File: src/rtl/mem_access_unit_pkg.sv
// mem_access_unit_pkg: shared widths, size codes, FSM states and alignment helper
package mem_access_unit_pkg;
  localparam int WORD = 64;
  typedef enum logic [1:0] {SZ_B, SZ_H, SZ_W, SZ_D} size_t;
  typedef enum logic [1:0] {IDLE, REQ, RESP, ERR} state_t;
  function automatic logic is_aligned(input logic [2:0] a, input size_t s);
    return s == SZ_B ? 1'b1 : s == SZ_H ? !a[0] : s == SZ_W ? a[1:0] == 2'b00 : a == 3'b000;
  endfunction
endpackage

File: src/rtl/mem_access_unit_load_align.sv
// mem_access_unit_load_align: selects the addressed lane of a read doubleword and extends it
//   i_rdata  read doubleword      i_off  byte offset within the doubleword
//   i_size   access size          i_sext sign-extend (ignored for dword)
//   o_data   extended load value
module mem_access_unit_load_align
  import mem_access_unit_pkg::*;
(
  input  logic [WORD-1:0] i_rdata,
  input  logic [2:0]      i_off,
  input  size_t           i_size,
  input  logic            i_sext,
  output logic [WORD-1:0] o_data
);
  logic [WORD-1:0] w_sh;
  // Accesses are aligned, so shifting by the byte offset lands any lane at bit 0.
  assign w_sh = i_rdata >> {i_off, 3'b000};
  assign o_data = i_size == SZ_B ? {{56{i_sext & w_sh[7]}}, w_sh[7:0]} :
                  i_size == SZ_H ? {{48{i_sext & w_sh[15]}}, w_sh[15:0]} :
                  i_size == SZ_W ? {{32{i_sext & w_sh[31]}}, w_sh[31:0]} : w_sh;
endmodule

File: src/rtl/mem_access_unit.sv
// mem_access_unit: LEGv8 memory stage driving a 64-bit ready/valid data-memory bus
//   control in : start, mem_read, mem_write, size, sign_ext, address, store_data
//   status out : busy, done, load_data, misaligned, bus_error
//   bus        : mem_req, mem_we, mem_addr, mem_wdata, mem_wstrb out; mem_ready, mem_rdata in
module mem_access_unit
  import mem_access_unit_pkg::*;
#(
  parameter int TIMEOUT = 256
) (
  input  logic            clk,
  input  logic            reset,
  input  logic            start,
  input  logic            mem_read,
  input  logic            mem_write,
  input  logic [1:0]      size,
  input  logic            sign_ext,
  input  logic [WORD-1:0] address,
  input  logic [WORD-1:0] store_data,
  output logic            busy,
  output logic            done,
  output logic [WORD-1:0] load_data,
  output logic            misaligned,
  output logic            bus_error,
  output logic            mem_req,
  output logic            mem_we,
  output logic [WORD-1:0] mem_addr,
  output logic [WORD-1:0] mem_wdata,
  output logic [7:0]      mem_wstrb,
  input  logic            mem_ready,
  input  logic [WORD-1:0] mem_rdata
);
  localparam int CW = $clog2(TIMEOUT);
  state_t r_state, w_state_n;
  logic [CW-1:0] r_cnt, w_cnt_n;
  logic [2:0] r_off, w_off_n;
  size_t r_size, w_size_n, w_size;
  logic r_sext, w_sext_n;
  logic w_done_n, w_mis_n, w_berr_n, w_req_n, w_we_n;
  logic [WORD-1:0] w_addr_n, w_wdata_n, w_load_n, w_load, w_wdata;
  logic [7:0] w_wstrb_n, w_wstrb;
  assign w_size = size_t'(size);
  assign w_wdata = w_size == SZ_B ? {8{store_data[7:0]}} :
                   w_size == SZ_H ? {4{store_data[15:0]}} :
                   w_size == SZ_W ? {2{store_data[31:0]}} : store_data;
  assign w_wstrb = w_size == SZ_B ? 8'h01 << address[2:0] :
                   w_size == SZ_H ? 8'h03 << address[2:0] :
                   w_size == SZ_W ? 8'h0F << address[2:0] : 8'hFF;
  mem_access_unit_load_align u_align (
    .i_rdata (mem_rdata),
    .i_off   (r_off),
    .i_size  (r_size),
    .i_sext  (r_sext),
    .o_data  (w_load)
  );
  always_comb begin
    w_state_n = r_state;
    w_cnt_n   = r_cnt;
    w_off_n   = r_off;
    w_size_n  = r_size;
    w_sext_n  = r_sext;
    w_done_n  = 1'b0;
    w_mis_n   = 1'b0;
    w_berr_n  = 1'b0;
    w_req_n   = mem_req;
    w_we_n    = mem_we;
    w_addr_n  = mem_addr;
    w_wdata_n = mem_wdata;
    w_wstrb_n = mem_wstrb;
    w_load_n  = load_data;
    case (r_state)
      IDLE: if (start && (mem_read || mem_write)) begin
        if (mem_read && mem_write) begin
          w_state_n = ERR;
          w_berr_n  = 1'b1;
        end else if (!is_aligned(address[2:0], w_size)) begin
          w_state_n = ERR;
          w_mis_n   = 1'b1;
        end else begin
          w_state_n = REQ;
          w_cnt_n   = '0;
          w_req_n   = 1'b1;
          w_we_n    = mem_write;
          w_addr_n  = {address[WORD-1:3], 3'b000};
          w_wdata_n = w_wdata;
          w_wstrb_n = mem_write ? w_wstrb : 8'h00;
          w_off_n   = address[2:0];
          w_size_n  = w_size;
          w_sext_n  = sign_ext;
        end
      end
      REQ: if (mem_ready) begin
        w_state_n = RESP;
        w_req_n   = 1'b0;
        w_we_n    = 1'b0;
        w_done_n  = 1'b1;
        w_load_n  = mem_we ? load_data : w_load;
      end else if (r_cnt == CW'(TIMEOUT - 1)) begin
        w_state_n = ERR;
        w_req_n   = 1'b0;
        w_we_n    = 1'b0;
        w_berr_n  = 1'b1;
      end else begin
        w_cnt_n = r_cnt + 1'b1;
      end
      default: w_state_n = IDLE;
    endcase
  end
  always_ff @(posedge clk or posedge reset)
    if (reset) begin
      r_state    <= IDLE;
      r_cnt      <= '0;
      r_off      <= '0;
      r_size     <= SZ_B;
      r_sext     <= 1'b0;
      busy       <= 1'b0;
      done       <= 1'b0;
      misaligned <= 1'b0;
      bus_error  <= 1'b0;
      mem_req    <= 1'b0;
      mem_we     <= 1'b0;
      mem_addr   <= '0;
      mem_wdata  <= '0;
      mem_wstrb  <= '0;
      load_data  <= '0;
    end else begin
      r_state    <= w_state_n;
      r_cnt      <= w_cnt_n;
      r_off      <= w_off_n;
      r_size     <= w_size_n;
      r_sext     <= w_sext_n;
      busy       <= w_state_n != IDLE;
      done       <= w_done_n;
      misaligned <= w_mis_n;
      bus_error  <= w_berr_n;
      mem_req    <= w_req_n;
      mem_we     <= w_we_n;
      mem_addr   <= w_addr_n;
      mem_wdata  <= w_wdata_n;
      mem_wstrb  <= w_wstrb_n;
      load_data  <= w_load_n;
    end
endmodule
File: config.mk
export PLATFORM = ihp-sg13g2
export DESIGN_NAME = mem_access_unit
export DESIGN_NICKNAME = d
export VERILOG_FILES = /design/src/rtl/mem_access_unit_pkg.sv /design/src/rtl/mem_access_unit_load_align.sv /design/src/rtl/mem_access_unit.sv
export SDC_FILE = /design/constraint.sdc
export NUM_CORES = 1
export LEC_CHECK = 0
export ABC_AREA = 1
export BUFFER_PORTS_ARGS = -buffer_cell sg13g2_buf_2
export CAP_MARGIN = 20
export CORE_ASPECT_RATIO = 1.25
export CORE_MARGIN = 30
export CORE_UTILIZATION = 58
export CTS_BUF_LIST = sg13g2_buf_2 sg13g2_buf_4 sg13g2_buf_8
export DETAILED_ROUTE_END_ITERATION = 10
export GPL_TIMING_DRIVEN = 0
export PLACE_DENSITY = 0.95
export SYNTH_ARGS = -nofsm -noshare
export SYNTH_HDL_FRONTEND = slang
export SYNTH_SLANG_ARGS = --single-unit
File: constraint.sdc
create_clock -name clk -period 9.5 [get_ports clk]
set_input_delay 0.95 -clock clk [delete_from_list [all_inputs] [get_ports clk]]
set_output_delay 0.95 -clock clk [all_outputs]
set_load 0.01 [all_outputs]
-- After elaboration in Yosys (flattened, before gate mapping)
Cells that the tools add are included.
- add/sub/neg operators: 1
- eq/ne operators: 12
- shift operators: 4
- muxes and demuxes: 46
- bitwise logic cells: 5
- reduce and logical (&&, ||, !) cells: 15
- operators with widths (kind ; count):
    two-way mux 64 bit ; 6
    two-way mux 8 bit ; 9
    >> shifter 64 x 6 -> 64 bit ; 1
    two-way mux 1 bit ; 21
    case mux 8 bit (2 select lines) ; 1
    two-way mux 2 bit ; 5
    inequality test 2 bit, second input constant ; 5
    adder 8 x 1 -> 8 bit, second input constant ; 1
    equality test 8 bit, second input constant ; 1
    logical NOT 2 bit ; 4
    left shift 1 x 3 -> 8 bit, first input constant ; 1
    left shift 2 x 3 -> 8 bit, first input constant ; 1
    left shift 4 x 3 -> 8 bit, first input constant ; 1
    equality test 2 x 1 -> 1 bit, second input constant ; 3
    case mux 1 bit (2 select lines) ; 3
    AND reduction 6 bit ; 1
    AND reduction 5 bit ; 1
    equality test 2 bit, second input constant ; 2
    case mux 2 bit (2 select lines) ; 1
    AND reduction 4 bit ; 1
    nonzero test 2 bit ; 2
    bitwise AND 1 bit ; 3
    logical NOT 3 bit ; 1
    inequality test 3 bit, second input constant ; 1
    other kinds (5) ; 7
- bits in registers: 219
- input port bits: 201

-- Longest topological paths before layout
Gate-level depths: netlist of the first run.
- word-level depth: 9
- gate-level depth with buffers: 12
- depth with buffers taken out: 9

-- By module
A second synthesis of the first run with hierarchy kept.
- cells, all modules: 1307
- area, all modules: 21578.7 um2
- modules (own cells, without submodules) (module ; instances ; cells an instance ; area each (um2) ; sequential area each (um2)):
    mem_access_unit ; 1 ; 800 ; 17184.2 ; 10728.5
    mem_access_unit_load_align ; 1 ; 507 ; 4394.5 ; 0.0

-- Worst setup path after synthesis of the first run
Ideal clock, no wire load.
- path type: input to register
- start point: input size[0]
- end point: register mem_addr[30]
- data arrival time: 1.764 ns
- required time: 9.378 ns
- path slack: 7.614 ns
- stages on the path: 9
- path buffers: 4
- cell sequence: buf_2 nand2_1 a21oi_1 nor2b_2 nand2_1 buf_4 buf_8 buf_4 mux2_1
- longest elaborated chain between the ends: 5
- ends and longest elaborated chain (element ; RTL line ; text):
    start, declared ; mem_access_unit.sv:15 ; input logic [1:0] size,
    equality test 2 bit ; mem_access_unit_pkg.sv:7 ; return s == SZ_B ? 1'b1 : s == SZ_H ? !a[0] : s == SZ_W ? a[1:0] == 2'b00 : a == 3'b000;
    two-way mux 1 bit (2 in series) ; mem_access_unit_pkg.sv:7 ;
    two-way mux 1 bit * ; mem_access_unit_pkg.sv:7 ;
    AND reduction 4 bit (no line) * ; - ;
    end signal, assigned ; mem_access_unit.sv:137 ; mem_addr <= w_addr_n;
    end, declared ; mem_access_unit.sv:26 ; output logic [WORD-1:0] mem_addr,
Mark *: on every way between the ends. The rest lies on a longest branch, timed or not.
A chain may end at the register's enable or synchronous reset.

-- Final worst setup path of the first run
- start point: input size[0]
- end point: register mem_addr[28]
The elaborated chain is that of the path after synthesis.

==> results.yml, run 1 <==
power:
  peakVddDrop_v: 0.00184
  p_leak_nw: 811
  finalPower_mw: 4.02
  power_density_mw_per_mm2: 150
timing:
  setup_tns_ns: 0
  finalCriticalPeriod_ns: 2.78
  rsz0062_at_grt: "false"
  clock_skew_ns: 0.0121
  fmax_ghz: 0.359
  tightest_slew_ns: 0.312
  drv_fanout: 0
  setup_violations: 0
  finalWorstSetupSlack_ns: 6.72
  hold_slack_ns: 0.290
  slew_viol_final: 0
  relSlewSlack: 0.876
  hold_violations: 0
  fin_crit_sh: 0.293
setup_path:
  crit_path_start_kind: "input pin"
  cp_max_fo: 8
  end_kind: "flop"
  cp_data_required_time_ns: 9.66
  crit_top_cell: "buf_1"
  cp_cell_sequence: "buf_2 > nand2_1 > a21oi_1 > nor2b_2 > nand2_1 > buf_4 > buf_1 > buf_8 > buf_1 > buf_4 > buf_1 > mux2_1"
  reg2reg_from: "r_off[0]"
  cp-startpoint: "size[0]"
  cpMaxStageDelayCell: "buf_1"
  ff2ff_path_depth: 14
  critical-path-max-stage-delay_ns: 0.27
  crit_type: "in -> reg"
  worstPathArrival_ns: 2.94
die:
  io_pins: 407
  core_mm2: 0.0363
  num_rows: 56
  start_util: 0.589
  fp.dieArea_mm2: 0.0636
  chipHeight_um: 275
  nWellTaps: 0
  fp.dieW_um: 232
finish:
  seqCellArea_mm2: 0.0107
  drive_gt1_frac: 0.282
  final_util: 0.738
  antennaDiodeCount: 0
  multi_input_area_mm2: 0.00905
  fillers: 1506
  layout.nets: 2139
  area_growth_pct: 25.3
yosys:
  synth_top_flop_cell: "dfrbpq_1"
  synth_commonest_cells: "219 x dfrbpq_1, 219 x nand2_1, 148 x nor2_1, 142 x o21ai_1, 93 x a21oi_1"
  synth.avg_cell_area_um2: 15.6
  yosysTopAreaCell: "dfrbpq_1"
  mappedNetlistArea_mm2: 0.0214
  yosysTopAreaCellShare: 0.502
  synth_cell_types: 32
  synth-seq-cells: 219
  netlist_top_cells_area: "dfrbpq_1 50%, nand2_1 7.4%, mux2_1 6.2%"
  synth_cells: 1368
  synth_seq_area_share: 0.502
  yosys_warnings: 1
worst_hold_path:
  hold_class: "reg -> reg"
  min_from: "mem_wstrb[7]"
  hold-path-cell-count: 2
grt:
  grt_pass1_wl_um: 102000
  antenna_found_initial: 0
  grt_pass1_vias: 12266
  grt_max_degree: 10
  grt_usage: 0.144
  overflow: 0
clock_network:
  cts-resized-gates: 0
  cts.htree.levels: 2
  tritoncts: "built"
  path_clk_slew_ns: 0.03
  numCtsBuffers: 33
  cts_root_buf: "buf_8"
  insertion_delay_ns: 0.28
  clock-sinks: 219
  postCtsSetupBuffers: 0
  cts_hold_buffers: 0
  cts_max_path_buffers: 3
route:
  vias_per_cell: 6.81
  drt_iter0_markers: 1215
  wl_per_cell_um: 37.4
  first_pass_iters: 5
  route.detailed.drc: 0
  wl_metal2_um: 31900
  drt-total-wl_um: 72500
  drtAntennaViolNets: 0
  metal4_length_um: 8700
  dr_total_vias: 13190
  routed-wl-metal3_um: 31500
placement:
  gp_congestion: 0.642
  port_buffers: 400
  post-place-ws_ns: 6.47
  dp_hpwl_um: 61600
flow_run:
  cap_violations: 0
status:
  status: "complete, no violations"
## layout make-up
class                           count  share of cell area
Multi-Input combinational cell    951               0.338
Clock buffer                       33              0.0291
Sequential cell                   219               0.401
Tie cell                            3            0.000814
Inverter                           96              0.0209
Buffer                            101              0.0381
Timing Repair Buffer              533               0.172
Clock inverter                      1            0.000407
## worst max-delay path: cells and delay by family
family                 cells  cell delay [ns]
and+or+nand+nor            3             0.25
muxes                      1             0.21
buffers and inverters      7             1.34
AOI/OAI and AO/OA          1             0.18
## routing by layer
layer,track usage,vias to the layer above,part of all wire
Metal2,0.345,6090,0.44
Metal3,0.218,1131,0.43
Metal1,-,5898,-
Metal5,0,-,0.0046
Metal4,0.0283,71,0.12
## logic make-up after synthesis
kind of cell | Yosys count | synth area share
AO/OA/AOI/OAI | 322 | 0.151
XOR/XNOR | 1 | 0.000680
buffers and inverters | 197 | 0.0739
flip-flops | 219 | 0.502
multiplexers | 73 | 0.0620
other | 1 | 0.000340
AND/OR/NAND/NOR | 555 | 0.210
## cell usage in the layout, fill, tap and decap left out, types with 17 or more instances in the layout
cell / n
nand2_1: 219
nor2_1: 148
nand3_1: 84
nor3_1: 17
a21oi_1: 93
buf_8: 41
nand2b_1: 25
a22oi_1: 35
o21ai_1: 142
mux2_1: 73
buf_2: 442
a21o_1: 21
buf_1: 173
a21oi_2: 22
dfrbpq_1: 219
inv_1: 88
nor2b_1: 19
## worst paths after layout
check / slack [ns] / endpoint
max: 6.72 / mem_addr[28]
min: 0.29 / mem_wstrb[7]
max reg2reg: 7.34 / load_data[20]
min reg2reg: 0.29 / mem_wstrb[7]
max in group asynchronous: 7.31 / mem_wdata[32]
min in group asynchronous: 1.19 / r_off[2]
## per-stage QoR
step	instances	instance area [um2]
after CTS	1936	26800
after global routing	1937	26800
after detailed placement	1902	26000
final	1937	26800
after global placement	1770	25000
after floorplan	1370	21400
## state kept, by name (all words and copies together) (netlist names), 2 cells and up
signal / count
load_data: 64
mem_wdata: 64
mem_addr: 61
mem_wstrb: 8
r_cnt: 8
r_off: 3
r_size: 2
r_state: 2
## power breakdown
| group | switching [mW] | internal (mW) | total [mW] |
|---|---|---|---|
| sequential | 0.161 | 1.83 | 1.99 |
| combinational | 0.918 | 0.628 | 1.55 |
| clock | 0.228 | 0.257 | 0.486 |
| total | 1.31 | 2.72 | 4.02 |
(Power assumes the default switching activity.)
==> run 2, diff against run 1 <==
--- a/config.mk
+++ b/config.mk
@@ -5,16 +5,16 @@
 export SDC_FILE = /design/constraint.sdc
 export NUM_CORES = 1
 export LEC_CHECK = 0
-export ABC_AREA = 1
+export ABC_AREA = 0
 export BUFFER_PORTS_ARGS = -buffer_cell sg13g2_buf_2
 export CAP_MARGIN = 20
 export CORE_ASPECT_RATIO = 1.25
 export CORE_MARGIN = 30
-export CORE_UTILIZATION = 58
+export CORE_UTILIZATION = 48
 export CTS_BUF_LIST = sg13g2_buf_2 sg13g2_buf_4 sg13g2_buf_8
 export DETAILED_ROUTE_END_ITERATION = 10
 export GPL_TIMING_DRIVEN = 0
-export PLACE_DENSITY = 0.95
+export PLACE_DENSITY = 0.84
 export SYNTH_ARGS = -nofsm -noshare
 export SYNTH_HDL_FRONTEND = slang
 export SYNTH_SLANG_ARGS = --single-unit
==> constraint.sdc (replaced) <==
create_clock -name clk -period 2.4 [get_ports clk]
set_input_delay 0.24 -clock clk [delete_from_list [all_inputs] [get_ports clk]]
set_output_delay 0.24 -clock clk [all_outputs]
set_load 0.01 [all_outputs]
==> results.yml, run 2 <==
finish:
  largest_registers: "load_data (64), mem_wdata (64), mem_addr (61)"
  drive_gt1_frac: 0.286
  final_util: 0.602
  layout_commonest_cell: "buf_2"
  final_area_mm2: 0.0266
  antennaDiodeCount: 0
  area_growth_pct: 24.2
  layout.nets: 1878
  layout_common_cells: "413 x buf_2, 219 x dfrbpq_1, 179 x buf_1"
  final_cells: 1676
yosys:
  mappedNetlistArea_mm2: 0.0214
  synth_cell_types: 33
  synth_commonest_cells: "219 x dfrbpq_1, 162 x mux2_1, 99 x a21oi_1, 91 x nand2_1, 91 x o21ai_1"
  netlist_top_cells_area: "dfrbpq_1 50%, mux2_1 14%, mux4_1 5.7%"
  synth_top_flop_cell: "dfrbpq_1"
  synth-seq-cells: 219
  yosysMostFrequentCell: "dfrbpq_1"
  yosys_warnings: 1
  synth_seq_area_share: 0.501
  yosysTopAreaCellShare: 0.501
  yosysTopAreaCell: "dfrbpq_1"
  synth_cells: 1134
  synth.avg_cell_area_um2: 18.9
power:
  p_switching_mw: 4.32
  p_leak_nw: 1300
  peakVddDrop_v: 0.00655
  p_seq_frac: 0.507
  pwr-share-comb: 0.367
  pwr-share-clk: 0.126
  p_sw_frac: 0.284
  power_density_mw_per_mm2: 572
  finalPower_mw: 15.2
  intPower_mw: 10.9
grt:
  grt_pass1_wl_um: 95200
  grt_usage: 0.116
  grt_max_degree: 9
  antenna_found_initial: 0
  overflow: 0
  grt_pass1_vias: 11423
placement:
  placed_cells: 1642
  post_dp_cell_area_mm2: 0.0258
  port_buffers: 391
  gp_congestion: 0.626
  post-place-ws_ns: -0.0541
  dp_hpwl_um: 56900
route:
  drt-total-wl_um: 67700
  drtAntennaViolNets: 0
  drt_iter0_markers: 1000
  first_pass_iters: 5
  wl_metal2_um: 33600
  dr_total_vias: 11230
  metal4_length_um: 4930
  wl_per_cell_um: 40.4
  routed-wl-metal3_um: 29100
  vias_per_cell: 6.70
  route.detailed.drc: 0
die:
  nWellTaps: 0
  chipHeight_um: 296
  io_pins: 407
  core_mm2: 0.0442
  num_rows: 62
  fp.dieW_um: 249
  start_util: 0.484
  fp.dieArea_mm2: 0.0737
clock_network:
  numCtsBuffers: 33
  cts_hold_buffers: 0
  cts_root_buf: "buf_8"
  clock-sinks: 219
  cts.htree.levels: 2
  cts-resized-gates: 0
  path_clk_slew_ns: 0.03
  tritoncts: "built"
  cts_max_path_buffers: 3
  insertion_delay_ns: 0.28
  postCtsSetupBuffers: 0
timing:
  fmax_ghz: 0.453
  relSlewSlack: 0.842
  setup_tns_ns: 0
  finalWorstSetupSlack_ns: 0.191
  slew_viol_final: 0
  hold_violations: 0
  tightest_slew_ns: 0.397
  hold_slack_ns: 0.150
  clock_skew_ns: 0.0152
  setup_violations: 0
  finalCriticalPeriod_ns: 2.21
  drv_fanout: 0
  fin_crit_sh: 0.920
  rsz0062_at_grt: "false"
status:
  status: "complete, no violations"
setup_path:
  worstPathArrival_ns: 2.36
  cp_max_fo: 8
  crit_type: "reg -> reg"
  crit_path_start_kind: "flop"
  end_kind: "flop"
  cp_data_required_time_ns: 2.55
worst_hold_path:
  hold_class: "in -> reg"
flow_run:
  cap_violations: 0
==> run 2: cell types whose count changed after synthesis, sizes merged, moves of 19 or more <==
cell	change
o21ai	-51
mux2	+89
nand2	-141
nand3	-75
inv	-28
nor2	-111
a22oi	+31
and2	+19
mux4	+32
==> run 2: power groups by stage <==
| stage | clock network [mW] | logic (mW) | registers (mW) |
|---|---|---|---|
| finish | 1.91 | 5.58 | 7.71 |
| global route | 2.05 | 5.95 | 7.83 |
| CTS | 1.92 | 5.56 | 7.72 |
| detailed placement | 0 | 5.53 | 7.75 |
| global placement | 0 | 5.28 | 7.74 |
| floorplan | 0 | 2.71 | 8.00 |
==> run 2: cell type report <==
| cell class | instances | area (um2) |
|---|---|---|
| plain buffers | 114 | 1200 |
| clock buffers | 33 | 778 |
| multi-input cells | 732 | 9100 |
| inverters | 68 | 374 |
| flip-flops and latches | 219 | 10700 |
| repair buffers | 506 | 4380 |
| fillers | 2223 | 17600 |
| tie cells | 3 | 21.8 |
| clock inverters | 1 | 10.9 |
==> run 2: path summary, 6_finish.rpt <==
check	startpoint	endpoint	slack [ns]	cells past startpoint
worst max-delay path	r_state[1]	mem_wdata[2]	0.19	10
worst min-delay path	address[28]	mem_addr[28]	0.15	2
worst max register to register	r_state[1]	mem_wdata[2]	0.19	10
worst min register to register	load_data[3]	load_data[3]	0.28	2
max in group asynchronous	reset	mem_wdata[45]	1.17	6
min in group asynchronous	reset	mem_wdata[63]	0.35	3
==> run 2: layer usage <==
metal,track usage,vias up,share of wire
Metal1,-,5270,-
Metal2,0.287,5352,0.50
Metal3,0.177,597,0.43
Metal4,0.0123,11,0.073
Metal5,0,-,0.00083
==> run 2: cells by family (layout without fill, tap and decap cells) <==
| family | after synthesis | count (layout) | share of synthesized area |
|---|---|---|---|
| AOI/OAI and AO/OA | 279 | 279 | 0.128 |
| xor gates and xnor gates | 1 | 1 | 0.000678 |
| buffers and inverters | 182 | 722 | 0.0735 |
| DFF | 219 | 219 | 0.501 |
| muxes | 194 | 194 | 0.194 |
| other | 1 | 3 | 0.000339 |
| and+or+nand+nor | 258 | 258 | 0.101 |
==> run 2: critical path: stages, from the launching register on <==
cell,delay (ns)
dfrbpq_1,0.17
buf_4,0.08
nand2b_1,0.10
nor3_1,0.28
and2_1,0.22
buf_2,0.15
buf_8,0.09
buf_1,0.32
buf_8,0.18
buf_1,0.27
mux2_1,0.23
==> run 3, diff against run 2 <==
--- a/config.mk
+++ b/config.mk
@@ -8,7 +8,7 @@
 export ABC_AREA = 0
 export BUFFER_PORTS_ARGS = -buffer_cell sg13g2_buf_2
 export CAP_MARGIN = 20
-export CORE_ASPECT_RATIO = 1.25
+export CORE_ASPECT_RATIO = 1.4
 export CORE_MARGIN = 30
 export CORE_UTILIZATION = 48
 export CTS_BUF_LIST = sg13g2_buf_2 sg13g2_buf_4 sg13g2_buf_8
==> results.yml, run 3 (same netlist as run 2, synthesis figures left out) <==
setup_path:
  ff2ff_path_depth: 10
  cp_cell_sequence: "buf_2 > buf_4 > buf_1 > buf_4 > buf_1 > buf_2 > buf_1 > mux2_1 > a21oi_1 > a22oi_1"
  critical-path-max-stage-delay_ns: 0.34
  cp_max_fo: 8
  reg2reg_from: "r_off[0]"
  crit_path_start_kind: "flop"
  end_kind: "flop"
  rrSetupSlack_ns: 0.25
  crit_top_cell: "buf_1"
  worstPathArrival_ns: 2.30
  cp_data_required_time_ns: 2.56
  crit_type: "reg -> reg"
  cpMaxStageDelayCell: "buf_1"
  reg2reg_to: "load_data[47]"
finish:
  final_area_mm2: 0.0266
  largest_registers: "load_data (64), mem_wdata (64), mem_addr (61)"
  layout_commonest_cell: "buf_2"
  layout_common_cells: "414 x buf_2, 219 x dfrbpq_1, 177 x buf_1"
  antennaDiodeCount: 0
  final_cells: 1675
  area_growth_pct: 24.2
  fillers: 2269
  drive_gt1_frac: 0.287
  layout.nets: 1877
timing:
  setup_violations: 0
  hold_violations: 0
  rsz0062_at_grt: "false"
  fin_crit_sh: 0.895
  tightest_slew_ns: 0.458
  slew_viol_final: 0
  drv_fanout: 0
  relSlewSlack: 0.818
  finalCriticalPeriod_ns: 2.15
  fmax_ghz: 0.466
  clock_skew_ns: 0.0193
clock_network:
  cts_root_buf: "buf_8"
  path_clk_slew_ns: 0.04
  clock-sinks: 219
  cts_max_path_buffers: 3
  numCtsBuffers: 33
  tritoncts: "built"
  postCtsSetupBuffers: 0
  cts_hold_buffers: 0
  insertion_delay_ns: 0.29
  cts.htree.levels: 2
route:
  drt_iter0_markers: 1018
  vias_per_cell: 6.85
  dr_total_vias: 11479
  route.detailed.drc: 0
  drt-total-wl_um: 68200
  first_pass_iters: 5
  wl_per_cell_um: 40.7
  drtAntennaViolNets: 0
die:
  fp.dieW_um: 238
  core_mm2: 0.0444
  fp.dieArea_mm2: 0.0739
  nWellTaps: 0
  start_util: 0.482
  chipHeight_um: 310
  num_rows: 66
  io_pins: 407
placement:
  port_buffers: 391
  post_dp_cell_area_mm2: 0.0258
  placed_cells: 1640
  gp_congestion: 0.615
  dp_hpwl_um: 57200
worst_hold_path:
  hold_class: "in -> reg"
  holdPathEnd: "mem_addr[29]"
  hold-path-cell-count: 2
  min_from: "address[29]"
grt:
  grt_pass1_vias: 11352
  grt_pass1_wl_um: 95400
  grt_usage: 0.117
  overflow: 0
  grt_max_degree: 11
  antenna_found_initial: 0
flow_run:
  cap_violations: 0
power:
  p_leak_nw: 1310
  power_density_mw_per_mm2: 572
  peakVddDrop_v: 0.0161
status:
  status: "complete, no violations"
[run 3: cell count changes in the layout (fill, tap and decap cells not counted), sizes merged]
| cell | delta |
|---|---|
| buf | -1 |
[run 3: stage by stage]
step / util / hold WS, ns / setup WS, ns / power [mW] / setup TNS [ns]
finish: 0.598 / 0.157 / 0.252 / 15.2 / 0
floorplan: - / 0.272 / 0.0722 / 10.7 / 0
CTS: 0.598 / 0.127 / 0.0848 / 15.2 / 0
global route: 0.598 / 0.114 / 0.184 / 15.8 / 0
detailed placement: 0.580 / 0.278 / -0.100 / 13.3 / -0.812
global placement: 0.562 / 0.270 / -0.712 / 13.0 / -133.43
[run 3: layout make-up]
cell class                      instances  area, um2  share of cell area
Clock buffer                           33        778              0.0293
Timing Repair Buffer                  505       4380               0.165
Clock inverter                          1       10.9            0.000409
Buffer                                114       1200              0.0452
Inverter                               68        374              0.0141
Sequential cell                       219      10700               0.404
Tie cell                                3       21.8            0.000819
Multi-Input combinational cell        732       9100               0.342
[run 3: where the power goes]
| part | internal, mW | switching [mW] |
|---|---|---|
| clock | 1.02 | 0.903 |
| sequential | 7.17 | 0.537 |
| combinational | 2.69 | 2.89 |
| total | 10.9 | 4.33 |
[run 3: worst max-delay path by stage]
stage	from	end	slack (ns)	cells past startpoint
3_5_place_dp	address[0]	mem_wdata[3]	-0.10	13
4_1_cts	r_state[1]	mem_wdata[3]	0.08	10
2_1_floorplan	reset	bus_error	0.07	1
6_report	r_off[0]	load_data[47]	0.25	10
5_1_grt	r_state[1]	mem_wdata[3]	0.18	10
3_3_place_gp	reset	mem_addr[30]	-0.71	2
[run 3: worst max-delay path, delay by kind of cell, from the launching register on]
kind	cells	cell delay (ns)
flops	1	0.18
mux	1	0.25
buf+inv	7	1.40
compound gates	2	0.18
[run 3: metal layers]
metal,up-vias,GRT usage,routed length [um]
Metal1,5276,-,-
Metal2,5506,0.295,33700
Metal3,679,0.173,28900
Metal4,18,0.0125,5450
Metal5,-,0,119
[run 3: what timing repair did]
action,4_1_cts,5_1_grt
gates resized for setup,0,1
setup endpoints to repair,0,3
endpoints found under the hold margin,0,0
